--- config.mk ---
export PLATFORM = asap7
export DESIGN_NAME = prim_serdes_flat
export DESIGN_NICKNAME = d
export VERILOG_FILES = /design/src/rtl/prim_serdes_pkg.sv /design/src/rtl/prim_serdes_if.sv /design/src/rtl/prim_serdes_bitcnt.sv /design/src/rtl/prim_serdes.sv /design/src/flat_wrapper.sv
export SDC_FILE = /design/constraint.sdc
export NUM_CORES = 1
export LEC_CHECK = 0
export ABC_AREA = 1
export ABC_CLOCK_PERIOD_IN_PS = 220
export BUFFER_PORTS_ARGS = -buffer_cell BUFx3_ASAP7_75t_R
export CORE_MARGIN = 1.5
export CORE_UTILIZATION = 56
export CORNER = BC
export DETAILED_ROUTE_END_ITERATION = 10
export PLACE_DENSITY = 0.81
export RECOVER_POWER = 50
export SYNTH_ARGS = -nofsm -noshare
export SYNTH_HDL_FRONTEND = slang
export SYNTH_SLANG_ARGS = --single-unit
--- constraint.sdc ---
# times in ps, capacitances in fF
create_clock -name clk_i -period 220 [get_ports clk_i]
set_clock_uncertainty 15 [all_clocks]
set_input_delay 33 -clock clk_i [delete_from_list [all_inputs] [get_ports clk_i]]
set_output_delay 33 -clock clk_i [all_outputs]
set_load 0.5 [all_outputs]
--- src/rtl/prim_serdes_pkg.sv ---
// prim_serdes_pkg: shared types and helpers for the prim_serdes slice.
//   serdes_state_e : frame FSM state encoding (idle / shifting).
//   cnt_w()        : bit-counter width for a frame of a given length.
package prim_serdes_pkg;

    typedef enum logic [0:0] {
        SerIdle  = 1'b0,
        SerShift = 1'b1
    } serdes_state_e;

    // Counter width able to hold 0..width-1; never narrower than one bit.
    function automatic int cnt_w(input int width);
        return (width > 32'sd2) ? $clog2(width) : 32'sd1;
    endfunction

endpackage

--- src/rtl/prim_serdes_if.sv ---
// prim_serdes_if: parallel-side handshakes of prim_serdes.
//   tx_valid/tx_ready/tx_data : word offered for transmission.
//   rx_valid/rx_ready/rx_data : received word towards the consumer.
//   rx_overrun                : one-cycle pulse when an unaccepted word is overwritten.
//   master modport: producer/consumer side; slave modport: the serdes.
interface prim_serdes_if #(
    parameter int WIDTH = 8
);
    logic             tx_valid;
    logic             tx_ready;
    logic [WIDTH-1:0] tx_data;
    logic             rx_valid;
    logic             rx_ready;
    logic [WIDTH-1:0] rx_data;
    logic             rx_overrun;

    modport master (
        output tx_valid, tx_data, rx_ready,
        input  tx_ready, rx_valid, rx_data, rx_overrun
    );

    modport slave (
        input  tx_valid, tx_data, rx_ready,
        output tx_ready, rx_valid, rx_data, rx_overrun
    );
endinterface

--- src/rtl/prim_serdes_bitcnt.sv ---
// prim_serdes_bitcnt: counts shifted bits of the current frame.
//   clk_i, rst_ni : clock, asynchronous active-low reset.
//   clr_i         : synchronous clear to zero (priority over en_i).
//   en_i          : increment by one.
//   last_o        : count equals WIDTH-1 (next strobe ends the frame).
module prim_serdes_bitcnt
    import prim_serdes_pkg::*;
#(
    parameter int WIDTH = 8
) (
    input  logic clk_i,
    input  logic rst_ni,
    input  logic clr_i,
    input  logic en_i,
    output logic last_o
);
    localparam int CW = cnt_w(WIDTH);
    localparam logic [CW-1:0] LastVal = CW'(WIDTH - 1);

    logic [CW-1:0] cnt_r;

    // Bit counter register; the frame ends at WIDTH-1 so it never wraps.
    always_ff @(posedge clk_i or negedge rst_ni) begin
        if (!rst_ni) begin
            cnt_r <= {CW{1'b0}};
        end else if (clr_i) begin
            cnt_r <= {CW{1'b0}};
        end else if (en_i) begin
            cnt_r <= cnt_r + CW'(1);
        end else begin
            cnt_r <= cnt_r;
        end
    end

    assign last_o = (cnt_r == LastVal);

endmodule

--- src/rtl/prim_serdes.sv ---
// prim_serdes: full-duplex serializer/deserializer.
//   clk_i, rst_ni : clock, asynchronous active-low reset.
//   clr_i         : synchronous abort of the current frame.
//   en_i          : bit strobe, one shift per strobe while shifting.
//   msb_first_i   : bit order, captured at frame load.
//   serial_i/o    : serial input / output bit.
//   busy_o        : frame in progress.
//   bus           : tx/rx handshakes and overrun pulse (slave modport).
module prim_serdes
    import prim_serdes_pkg::*;
#(
    parameter int   WIDTH    = 8,
    parameter logic IDLE_LVL = 1'b0
) (
    input  logic             clk_i,
    input  logic             rst_ni,
    input  logic             clr_i,
    input  logic             en_i,
    input  logic             msb_first_i,
    input  logic             serial_i,
    output logic             serial_o,
    output logic             busy_o,
    prim_serdes_if.slave     bus
);
    if (WIDTH < 2) begin : g_width_check
        $error("prim_serdes: WIDTH must be at least 2");
    end

    serdes_state_e    state_r, state_n;
    logic [WIDTH-1:0] shreg_r, shreg_n, shifted_s;
    logic             dir_r, dir_n;
    logic [WIDTH-1:0] rx_data_r, rx_data_n;
    logic             rx_valid_r, rx_valid_n;
    logic             overrun_r, overrun_n;
    logic             serial_r, serial_n;
    logic             busy_r;
    logic             cnt_clr_s, cnt_en_s, cnt_last_s;

    // Bit presented on the line for a given register value and bit order.
    function automatic logic out_bit(input logic [WIDTH-1:0] v, input logic msb);
        return msb ? v[WIDTH-1] : v[0];
    endfunction

    prim_serdes_bitcnt #(.WIDTH(WIDTH)) u_bitcnt (
        .clk_i  (clk_i),
        .rst_ni (rst_ni),
        .clr_i  (cnt_clr_s),
        .en_i   (cnt_en_s),
        .last_o (cnt_last_s)
    );

    // Shift register value after one strobe in the frame's bit order.
    always_comb begin
        if (dir_r) begin
            shifted_s = {shreg_r[WIDTH-2:0], serial_i};
        end else begin
            shifted_s = {serial_i, shreg_r[WIDTH-1:1]};
        end
    end

    // Next-state, datapath and handshake logic of the frame FSM.
    always_comb begin
        state_n    = state_r;
        shreg_n    = shreg_r;
        dir_n      = dir_r;
        rx_data_n  = rx_data_r;
        rx_valid_n = rx_valid_r && !bus.rx_ready;
        overrun_n  = 1'b0;
        cnt_clr_s  = 1'b0;
        cnt_en_s   = 1'b0;
        case (state_r)
            SerIdle: begin
                if (!clr_i && bus.tx_valid) begin
                    shreg_n   = bus.tx_data;
                    dir_n     = msb_first_i;
                    cnt_clr_s = 1'b1;
                    state_n   = SerShift;
                end else begin
                    state_n = SerIdle;
                end
            end
            SerShift: begin
                if (clr_i) begin
                    cnt_clr_s = 1'b1;
                    state_n   = SerIdle;
                end else if (en_i) begin
                    shreg_n = shifted_s;
                    if (cnt_last_s) begin
                        // A still-pending word is only overrun if not taken this cycle.
                        cnt_clr_s  = 1'b1;
                        rx_data_n  = shifted_s;
                        rx_valid_n = 1'b1;
                        overrun_n  = rx_valid_r && !bus.rx_ready;
                        state_n    = SerIdle;
                    end else begin
                        cnt_en_s = 1'b1;
                    end
                end else begin
                    state_n = SerShift;
                end
            end
            default: begin
                cnt_clr_s = 1'b1;
                state_n   = SerIdle;
            end
        endcase
        // Line level is registered from next-state values so it is glitch-free.
        if (state_n == SerShift) begin
            serial_n = out_bit(shreg_n, dir_n);
        end else begin
            serial_n = IDLE_LVL;
        end
    end

    // State, datapath and registered outputs.
    always_ff @(posedge clk_i or negedge rst_ni) begin
        if (!rst_ni) begin
            state_r    <= SerIdle;
            shreg_r    <= {WIDTH{1'b0}};
            dir_r      <= 1'b0;
            rx_data_r  <= {WIDTH{1'b0}};
            rx_valid_r <= 1'b0;
            overrun_r  <= 1'b0;
            serial_r   <= IDLE_LVL;
            busy_r     <= 1'b0;
        end else begin
            state_r    <= state_n;
            shreg_r    <= shreg_n;
            dir_r      <= dir_n;
            rx_data_r  <= rx_data_n;
            rx_valid_r <= rx_valid_n;
            overrun_r  <= overrun_n;
            serial_r   <= serial_n;
            busy_r     <= (state_n == SerShift);
        end
    end

    assign bus.tx_ready   = (state_r == SerIdle) && !clr_i;
    assign bus.rx_valid   = rx_valid_r;
    assign bus.rx_data    = rx_data_r;
    assign bus.rx_overrun = overrun_r;
    assign serial_o       = serial_r;
    assign busy_o         = busy_r;

endmodule

--- src/flat_wrapper.sv ---
// flat-port wrapper written by rule: the top's interface ports become plain ports
module prim_serdes_flat import prim_serdes_pkg::*;
#(
    parameter int   WIDTH    = 8,
    parameter logic IDLE_LVL = 1'b0
)
  (clk_i, rst_ni, clr_i, en_i, msb_first_i, serial_i, serial_o, busy_o, bus_tx_valid, bus_tx_data, bus_rx_ready, bus_tx_ready, bus_rx_valid, bus_rx_data, bus_rx_overrun);
  prim_serdes_if #(.WIDTH(WIDTH)) bus_i ();
  input  logic clk_i;
  input  logic rst_ni;
  input  logic clr_i;
  input  logic en_i;
  input  logic msb_first_i;
  input  logic serial_i;
  output logic serial_o;
  output logic busy_o;
  input wire logic [$bits(bus_i.tx_valid)-1:0] bus_tx_valid;
  input wire logic [$bits(bus_i.tx_data)-1:0] bus_tx_data;
  input wire logic [$bits(bus_i.rx_ready)-1:0] bus_rx_ready;
  output wire logic [$bits(bus_i.tx_ready)-1:0] bus_tx_ready;
  output wire logic [$bits(bus_i.rx_valid)-1:0] bus_rx_valid;
  output wire logic [$bits(bus_i.rx_data)-1:0] bus_rx_data;
  output wire logic [$bits(bus_i.rx_overrun)-1:0] bus_rx_overrun;
  assign bus_i.tx_valid = bus_tx_valid;
  assign bus_i.tx_data = bus_tx_data;
  assign bus_i.rx_ready = bus_rx_ready;
  assign bus_tx_ready = bus_i.tx_ready;
  assign bus_rx_valid = bus_i.rx_valid;
  assign bus_rx_data = bus_i.rx_data;
  assign bus_rx_overrun = bus_i.rx_overrun;
  prim_serdes #(.WIDTH(WIDTH), .IDLE_LVL(IDLE_LVL)) u_core (.clk_i(clk_i), .rst_ni(rst_ni), .clr_i(clr_i), .en_i(en_i), .msb_first_i(msb_first_i), .serial_i(serial_i), .serial_o(serial_o), .busy_o(busy_o), .bus(bus_i));
endmodule
# Yosys cells after proc, flatten, opt, wreduce, memory -nomap -nowiden
# Index checks and enable logic that the tools add are counted.
# W data, S select, Z words.
[totals]
wordCells = 55
regBits = 24
out_inout_bits = 13
[op_classes]
bitwise = 2
reduce_logical = 8
addsub = 1
muxes = 31
eq_ne = 4
[ops]
columns = ["op", "count"]
rows = [
  ["$mux W8", 4],
  ["$mux W1", 22],
  ["$pmux W8 S2", 1],
  ["$mux W3", 2],
  ["$ne A2 B2 Y1 const B", 2],
  ["$pmux W1 S2", 2],
  ["$reduce_and A4 Y1", 1],
  ["$add A3 B1 Y3 const B", 1],
  ["$eq A3 B3 Y1 const B", 1],
  ["$logic_and A1 B1 Y1", 3],
  ["$reduce_and A3 Y1", 1],
  ["$logic_not A1 Y1", 2],
  ["$ne A2 B1 Y1 const B", 1],
  ["$not A1 Y1", 2],
  ["$reduce_bool A2 Y1", 1],
]

# Depth between registers and ports, before layout
# Gate-level depths: netlist of the first run.
[depth]
word_depth = 7
ltp_mapped = 7
ltp_nobuf = 6

# By module
# From an unflattened synthesis of the first run, not the netlist that was laid out.
[hier_totals]
cells_unflattened = 175
area_unflattened_um2 = 22.657
[modules_own_cells]
columns = ["mod", "cells_per_inst", "n_inst", "seq_area_each_um2", "area_each_um2"]
rows = [
  ["prim_serdes", 155, 1, 7.961, 20.004],
  ["prim_serdes_bitcnt", 20, 1, 1.137, 2.654],
]

# Worst setup path before layout of the first run
# No wires, ideal clock.
[synth_timing]
path_type = "register to register"
from = "register u_core.state_r"
to = "register u_core.shreg_r[4]"
path_stages_with_launch = 6
t_arrival_ps = 137.9
path_buffers = 1
setup_slack_ps = 52.1
required_ps = 190.0
cell_sequence = "DFFASRHQNx1 > BUFx3 > NAND2x1 > AND3x1 > NOR2x1 > NAND2x1"
[synth_via]
elab_chain_len = 3
[synth_lines]
columns = ["element", "line_no", "rtl"]
rows = [
  ["start, declared", "prim_serdes.sv:29", "serdes_state_e state_r, state_n;"],
  ["start signal, assigned", "prim_serdes.sv:118", "state_r <= SerIdle;"],
  ["start signal, assigned", "prim_serdes.sv:127", "state_r <= state_n;"],
  ["$not A1 Y1", "n/a", ""],
  ["$ne A2 B1 Y1 (no line)", "n/a", ""],
  ["$reduce_and A3 Y1 (no line)", "n/a", ""],
  ["end signal, assigned", "prim_serdes.sv:119", "shreg_r <= {WIDTH{1'b0}};"],
  ["end signal, assigned", "prim_serdes.sv:128", "shreg_r <= shreg_n;"],
  ["end, declared", "prim_serdes.sv:30", "logic [WIDTH-1:0] shreg_r, shreg_n, shifted_s;"],
]
# Several ways; a longest one is shown, not always the timed one.
# A chain may end at the register's enable or synchronous reset.

# Worst setup path in the final report of the first run
[layout_timing]
from = "register u_core.state_r"
to = "output bus_tx_ready"
[layout_via]
elab_chain_len = 2
[layout_lines]
columns = ["element", "line_no", "rtl"]
rows = [
  ["$not A1 Y1", "n/a", ""],
  ["$logic_and A1 B1 Y1", "prim_serdes.sv:138", "assign bus.tx_ready = (state_r == SerIdle) && !clr_i;"],
  ["end, declared", "flat_wrapper.sv:20", "output wire logic [$bits(bus_i.tx_ready)-1:0] bus_tx_ready;"],
]
# Every way passes these cells.

==> flow_summary.ini, run 1 <==
[cts]
clock_latency_ps = 36
cts_root_buf = BUFx2
cts_resized = 0
clkSlewWorstSetupHoldPaths_ps = 29
h-tree-depth = 1
cts_sinks = 24
cts_inserted_buffers = 3
cts_buffer_depth = 2
cts_tree = built

[layout]
area_delta_synth_final_pct = 23.6
fill_cells = 209
multiInputGateArea_um2 = 10.2
drive_gt1_share_pct = 23.5
fin_util_pct = 72.9
layout.nets = 243
stdcell_count = 270
fin_area_um2 = 26.7
n_antenna_cell = 0
regArea_um2 = 9.10

[logic_synthesis]
ys_seq_area_share_pct = 42.2
synth-seq-cells = 24
avgSynthCellArea_um2 = 0.128
syn_inst = 168
yosys_warnings = 1
synth_cell_types = 23
netlist_area_um2 = 21.6

[critical_path]
cpMostUsedCell = BUFx3
reg2reg_from = u_core.state_r$_DFF_PN0_
cp.arrival_ps = 157
critPathCaptureType = output pin
timing.rr.end = u_core.bus.rx_data[6]$_DFFE_PN0P_
cpMaxStageDelayCell = DFFASRHQNx1
rr_worst_depth = 6
cp_slowest_stage_delay_ps = 47
critical_path.cell_chain = BUFx3 > INVx2 > NOR2x1 > BUFx3
r2r_slack_ps = 34
critPathKind = reg -> out
crit_cells = 4
cp-endpoint = bus_tx_ready
setup.worst_path.start = u_core.state_r$_DFF_PN0_
crit_path_start_kind = flip-flop
required_ps = 172
crit_buf_inv = 3
cp_max_fo = 11
cp_top_family = buffers and inverters

[die]
num_io_pins = 29
start_util_pct = 59.0
die_w_um = 9.21
rows = 22
die_area_um2 = 84.7
core_area_um2 = 36.6
die_h_um = 9.21

[sta]
fmax_mhz = 4870
hold_violations = 0
fin_ws_ps = 14.7
rsz0062_at_grt = no
min_period_over_period_pct = 93.3
drv_slew = 0
setup-tns-final_ps = 0
period_needed_ps = 205
tightest_slew_ps = 77.0
hold_ws_ps = 4.72
finalSetupViolCount = 0
slew_headroom_pct = 75.9

[place]
hpwlAfterDp_um = 323
gp_congestion = 0.496
place_area_um2 = 25.9
dp_slack_ps = 40.0
io_buffers = 28
post-place-cells = 260

[route]
routed_wl_um = 403
vias = 1542
post_drt_via_cell_ratio = 5.71
drc = 0
wl_per_cell_um = 1.49
initialDrtViolationCount = 32
postRouteAntennaNets = 0
drt_pass1_iterations = 2

[power_and_ir_drop]
powerDensity_nw_per_um2 = 15300
power.leakage_nw = 13.3
total_power_mw = 0.409
peakVddDrop_mv = 4.62

[run_status]
status = finished clean

[hold_path]
hp-class = in -> reg
min_from = bus_rx_ready
hold_depth = 4

[grt]
grt_usage_pct = 5.97
overflow = 0
grt_max_degree = 25
grt_pass1_wl_um = 681
grt_pass1_vias = 1523

[run]
cap_violations = 0
sequential cells by signal (all words and copies together), names as in the netlist:
register / count
u_core.bus.rx_valid: 1
u_core.state_r: 1
u_core.bus.rx_data: 8
u_core.bus.rx_overrun: 1
u_core.shreg_r: 8
u_core.dir_r: 1
u_core.u_bitcnt.cnt_r: 3
u_core.serial_o: 1
placed cells by master (no fill, tap or decap), types with 4 or more instances in the layout:
master,instances
TIEHIx1,24
AO21x1,8
INVx1,32
DFFASRHQNx1,24
AO22x1,4
BUFx2,14
NOR2x1,19
AOI21x1,6
NAND2x1,23
BUFx3,26
AND3x1,13
OAI21x1,11
OR3x1,5
layout make-up:
type / instances / share of cell area (%)
tap: 44 / 4.81
timing repair buffer: 37 / 11.5
clock buffer: 4 / 1.48
inverter: 34 / 5.80
multi-input combinational: 103 / 38.3
tie: 24 / 3.94
sequential: 24 / 34.1
cells by family after synthesis:
family | synth area share, %
AND/OR/NAND/NOR | 30.2
buffers and inverters | 10.3
AO/OA/AOI/OAI | 17.2
flip-flops | 42.2
other | 0.203
worst min-delay path by stage:
stage / slack, ps / end
after floorplan: 1 / u_core.bus.rx_data[0]$_DFFE_PN0P_
after global placement: 24 / u_core.shreg_r[5]$_DFFE_PN0P_
after detailed placement: 24 / u_core.shreg_r[2]$_DFFE_PN0P_
after CTS: 1 / u_core.shreg_r[4]$_DFFE_PN0P_
after global routing: 3 / u_core.bus.rx_overrun$_DFF_PN0_
final: 5 / u_core.bus.rx_overrun$_DFF_PN0_
cells in the mapped netlist (all sizes together):
| library cell | number | area, µm² |
|---|---|---|
| INV | 34 | 1.55 |
| NAND2 | 25 | 2.30 |
| DFFASRHQN | 24 | 9.10 |
| NOR2 | 21 | 1.95 |
| AND3 | 13 | 1.14 |
| OAI21 | 11 | 1.28 |
| AO21 | 8 | 0.700 |
| AOI21 | 6 | 0.700 |
| BUF | 6 | 0.671 |
| OR3 | 5 | 0.437 |
| AO22 | 4 | 0.525 |
| AND2 | 2 | 0.175 |
| NAND3 | 2 | 0.321 |
| OA21 | 2 | 0.204 |
| OAI22 | 2 | 0.292 |
| OR2 | 2 | 0.175 |
| TIEHI | 1 | 0.0437 |
worst reg2reg max path, delay by kind of cell, from the launching register on:
family | cells | stage delay (ps)
simple gates | 3 | 66
flops | 1 | 47
buf+inv | 2 | 29
compound gates | 1 | 17
where the power goes:
group,switching (mW),total (mW),leakage (nW),internal (mW)
clock network,0.0492,0.0884,0.283,0.0392
logic,0.0952,0.162,10.4,0.0671
registers,0.0149,0.158,2.62,0.143
layer usage:
metal,track usage (%),wire (µm)
M2,12.2,145
M3,12.9,215
M4,2.03,31
M5,1.62,10
M6,0,0
M7,0,0
timing repair:
action / CTS / global route
setup endpoints to repair: 0 / 1
setup buffers: 0 / 1
hold buffers: 4 / 1
endpoints found under the hold margin: 27 / 1
No activity file was read; power rests on OpenSTA's default activity.
==> run 2, diff against run 1 <==
--- a/config.mk
+++ b/config.mk
@@ -14,4 +14,6 @@
 export DETAILED_ROUTE_END_ITERATION = 10
+export GPL_TIMING_DRIVEN = 0
 export PLACE_DENSITY = 0.81
 export RECOVER_POWER = 50
+export REMOVE_ABC_BUFFERS = 1
 export SYNTH_ARGS = -nofsm -noshare
==> constraint.sdc (replaced) <==
# times in ps, capacitances in fF
create_clock -name clk_i -period 220 [get_ports clk_i]
set_clock_uncertainty 15 [all_clocks]
set_input_delay 44 -clock clk_i [delete_from_list [all_inputs] [get_ports clk_i]]
set_output_delay 44 -clock clk_i [all_outputs]
set_load 0.5 [all_outputs]
==> run 2 against run 1 <==
Clock power down 26%. Worst setup slack gained 5.3 ps. Hold slack improved by 0.053 ps. Non-clock buffer count shrank 5. Highest routed layer unchanged.
==> flow_summary.ini, run 2 (synthesized netlist as in run 1, its figures left out) <==
[die]
die_area_um2 = 84.7
num_io_pins = 29
rows = 22
die_w_um = 9.21
start_util_pct = 59.0
die_h_um = 9.21
core_area_um2 = 36.6

[critical_path]
cp_max_fo = 15
cp-endpoint = u_core.bus.rx_data[1]$_DFFE_PN0P_
required_ps = 229
r2r_slack_ps = 20
critPathKind = reg -> reg
cp.arrival_ps = 209
rr_worst_depth = 6
reg2reg_from = u_core.state_r$_DFF_PN0_
timing.rr.end = u_core.bus.rx_data[1]$_DFFE_PN0P_
setup.worst_path.start = u_core.state_r$_DFF_PN0_
crit_path_start_kind = flip-flop
critPathCaptureType = flip-flop

[grt]
grt_max_degree = 25
overflow = 0
grt_pass1_wl_um = 659
grt_pass1_vias = 1465
grt_usage_pct = 5.77

[place]
io_buffers = 28
hpwlAfterDp_um = 306
gp_congestion = 0.490
dp_slack_ps = -5.23

[cts]
clock_latency_ps = 35
cts_root_buf = BUFx2
h-tree-depth = 1
cts_sinks = 24
cts_buffer_depth = 2
cts_tree = built
clkSlewWorstSetupHoldPaths_ps = 28
cts_inserted_buffers = 3

[layout]
n_antenna_cell = 0
area_delta_synth_final_pct = 21.1
final_cell_mix = INVx1 (32), BUFx3 (26), DFFASRHQNx1 (24), TIEHIx1 (24), NAND2x1 (23)
layout.nets = 238
final_common_cell = INVx1
drive_gt1_share_pct = 21.4

[sta]
fmax_mhz = 5000
hold_violations = 0
finalSetupViolCount = 0
hold_ws_ps = 4.77
rsz0062_at_grt = no
drv_slew = 0
min_period_over_period_pct = 90.9
tightest_slew_ps = 77.0
period_needed_ps = 200
fin_ws_ps = 20.1
setup-tns-final_ps = 0
slew_headroom_pct = 75.9

[power_and_ir_drop]
powerDensity_nw_per_um2 = 14700
power.leakage_nw = 12.9
total_power_mw = 0.383
peakVddDrop_mv = 4.25

[route]
drt_pass1_iterations = 2
wl_per_cell_um = 1.45
post_drt_via_cell_ratio = 5.68
postRouteAntennaNets = 0
initialDrtViolationCount = 27
vias = 1500
routed_wl_um = 382
drc = 0

[hold_path]
hp-class = in -> reg

[run_status]
status = finished clean

[run]
cap_violations = 0
[run 2: cell count changes in the layout (fill, tap and decap cells not counted), sizes merged]
cell  before  now
BUF       41   35
[run 2: timing repair]
item / CTS / global route
hold buffers: 1 / 0
setup buffers: 3 / 0
gates resized for setup: 0 / 0
setup endpoints to repair: 12 / 0
endpoints found under the hold margin: 24 / 0
[run 2: how the worst min path moves through the flow]
stage,startpoint,to,cells past startpoint
after floorplan,rst_ni,u_core.bus.rx_data[0]$_DFFE_PN0P_,0
after global placement,u_core.u_bitcnt.cnt_r[2]$_DFFE_PN0P_,u_core.u_bitcnt.cnt_r[2]$_DFFE_PN0P_,1
after detailed placement,u_core.bus.rx_data[4]$_DFFE_PN0P_,u_core.bus.rx_data[4]$_DFFE_PN0P_,1
after CTS,bus_rx_ready,u_core.bus.rx_overrun$_DFF_PN0_,3
after global routing,bus_rx_ready,u_core.bus.rx_overrun$_DFF_PN0_,3
final,bus_rx_ready,u_core.bus.rx_overrun$_DFF_PN0_,3
[run 2: critical path, stage by stage (launching register included)]
cell and delay [ps]:
DFFASRHQNx1 54, BUFx3 19, NOR2x2 11, NAND2x2 27, NOR2x2 27, INVx4 12, AO22x1 17
[run 2: where the power goes]
part,internal (mW),total [mW],switching (mW)
logic,0.0652,0.159,0.0934
registers,0.143,0.158,0.0154
clock network,0.0188,0.0657,0.0469
total,0.227,0.383,0.156
[run 2: metrics by stage]
stage	instances	cell area [µm²]	util (%)
global placement	257	25.6	70.1
finish	264	26.1	71.4
global route	264	26.1	71.4
floorplan	185	21.9	-
detailed placement	257	25.6	70.1
CTS	264	26.2	71.6
[run 2: routing by layer]
layer | vias up | track usage (%) | wire length [µm]
M7 | - | 0 | 0
M1 | 602 | - | -
M3 | 79 | 11.9 | 193
M5 | 0 | 1.91 | 15
M2 | 801 | 11.8 | 133
M6 | 0 | 0 | 0
M4 | 18 | 2.50 | 39
[run 2: layout make-up]
type | instances | area (µm²)
fill | 222 | 10.5
multi-input combinational | 103 | 10.2
sequential | 24 | 9.10
timing repair buffer | 32 | 2.71
inverter | 34 | 1.55
tap | 44 | 1.28
tie | 24 | 1.05
clock buffer | 3 | 0.219
==> run 3, diff against run 2 <==
==> constraint.sdc (replaced) <==
# times in ps, capacitances in fF
create_clock -name clk_i -period 220 [get_ports clk_i]
set_clock_uncertainty 15 [all_clocks]
set_input_delay 22 -clock clk_i [delete_from_list [all_inputs] [get_ports clk_i]]
set_output_delay 22 -clock clk_i [all_outputs]
set_load 0.5 [all_outputs]
==> run 3 against run 2 <==
The flow now finishes with violations (negative hold slack). Power rose by 1.8%. Wire length rose by 1.8%. Non-clock buffer count rose by 13. Clock power rose by 0.9%. Sequential share of layout area fell by 1.2 points.
==> flow_summary.ini, run 3 (synthesized netlist as in run 1, its figures left out) <==
[cts]
cts_sinks = 24
clock_latency_ps = 36
cts_tree = built
cts_root_buf = BUFx2
cts_inserted_buffers = 3
clkSlewWorstSetupHoldPaths_ps = 29
h-tree-depth = 1
cts_buffer_depth = 2

[die]
die_area_um2 = 84.7
die_w_um = 9.21
die_h_um = 9.21
core_area_um2 = 36.6
num_io_pins = 29
rows = 22
start_util_pct = 59.0

[run]
cap_violations = 0

[place]
dp_slack_ps = -5.23
gp_congestion = 0.490
hpwlAfterDp_um = 306
post-place-cells = 257
io_buffers = 28

[critical_path]
cpMostUsedCell = NOR2x2
required_ps = 229
critical_path.cell_chain = BUFx3 > NOR2x2 > NAND2x2 > NOR2x2 > INVx4 > AO22x1
cp_max_fo = 15
r2r_slack_ps = 30
crit_cells = 6
critPathKind = reg -> reg
rr_worst_depth = 6
cp_top_family = simple AND/OR/NAND/NOR gates
crit_path_start_kind = flip-flop
crit_buf_inv = 2
cp_slowest_stage_delay_ps = 43
timing.rr.end = u_core.bus.rx_data[1]$_DFFE_PN0P_
reg2reg_from = u_core.state_r$_DFF_PN0_
cpMaxStageDelayCell = DFFASRHQNx1
cp.arrival_ps = 199
critPathCaptureType = flip-flop
setup.worst_path.start = u_core.state_r$_DFF_PN0_

[power_and_ir_drop]
power.leakage_nw = 13.4
total_power_mw = 0.390
powerDensity_nw_per_um2 = 14400
peakVddDrop_mv = 4.33

[sta]
rsz0062_at_grt = no
fmax_mhz = 5260
drv_slew = 0
min_period_over_period_pct = 86.5
fin_ws_ps = 29.8
hold_ws_ps = -0.361
hold_violations = 5
tightest_slew_ps = 77.1
finalSetupViolCount = 0
slew_headroom_pct = 75.9
period_needed_ps = 190

[grt]
overflow = 0
grtUsagem3_pct = 12.1
grt_pass1_vias = 1512
top_usage_layer = M2
grt_util_m4_pct = 2.50
grt_usage_pct = 5.91
grt_pass1_wl_um = 674
grt_max_degree = 25
m2_usage_pct = 12.2

[hold_path]
hp-class = in -> async

[route]
initialDrtViolationCount = 18
wl_per_cell_um = 1.40
post_drt_via_cell_ratio = 5.57
postRouteAntennaNets = 0
routed_wl_um = 389
drc = 0
drt_pass1_iterations = 3
vias = 1542

[layout]
final_cell_mix = INVx1 (32), BUFx2 (24), BUFx3 (24), DFFASRHQNx1 (24), TIEHIx1 (24)
n_antenna_cell = 0
layout.nets = 251
area_delta_synth_final_pct = 25.4
stdcell_count = 277
drive_gt1_share_pct = 25.8
fin_util_pct = 73.9
final_common_cell = INVx1

[run_status]
violations = negative hold slack
status = finished with violations
## run 3: metrics by stage
stage	TNS (ps)	instance area [µm²]
global placement	-10.1	25.6
floorplan	0	21.9
global route	0	27.0
CTS	0	27.1
finish	0	27.0
detailed placement	-24.1	25.6
## run 3: repair_timing
item                       CTS  global route
setup buffers                3             0
hold buffers                13             1
resized for setup            0             0
hold endpoints to repair    34             1
setup endpoints to repair   11             0
## run 3: worst max-delay path by stage
stage	endpoint	slack [ps]
after floorplan	u_core.serial_o$_DFF_PN0_	14
after global placement	u_core.serial_o$_DFF_PN0_	-2
after detailed placement	u_core.bus.rx_data[1]$_DFFE_PN0P_	-5
after CTS	u_core.bus.rx_data[1]$_DFFE_PN0P_	32
after global routing	u_core.bus.rx_data[1]$_DFFE_PN0P_	23
final	u_core.bus.rx_data[1]$_DFFE_PN0P_	30
## run 3: cell type report
cell class	instances	area, µm²
Multi-Input combinational cell	103	10.2
Fill cell	226	9.54
Sequential cell	24	9.10
Timing Repair Buffer	45	3.63
Inverter	34	1.55
Tap cell	44	1.28
Tie cell	24	1.05
Clock buffer	3	0.219
## run 3: report_power, final
part	total, mW	internal (mW)	switching, mW
Combinational	0.166	0.0702	0.0955
Clock	0.0663	0.0188	0.0475
Sequential	0.158	0.143	0.0147
Total	0.390	0.232	0.158
## run 3: tightest hold or removal path: stages
cell and delay [ps]:
BUFx2 10, BUFx2 11, BUFx2 36
## run 3: metal layers
layer / up-vias / wire length, µm
M1: 628 / -
M2: 837 / 141
M3: 59 / 199
M4: 18 / 31
M5: 0 / 16
M6: 0 / 0
M7: - / 0
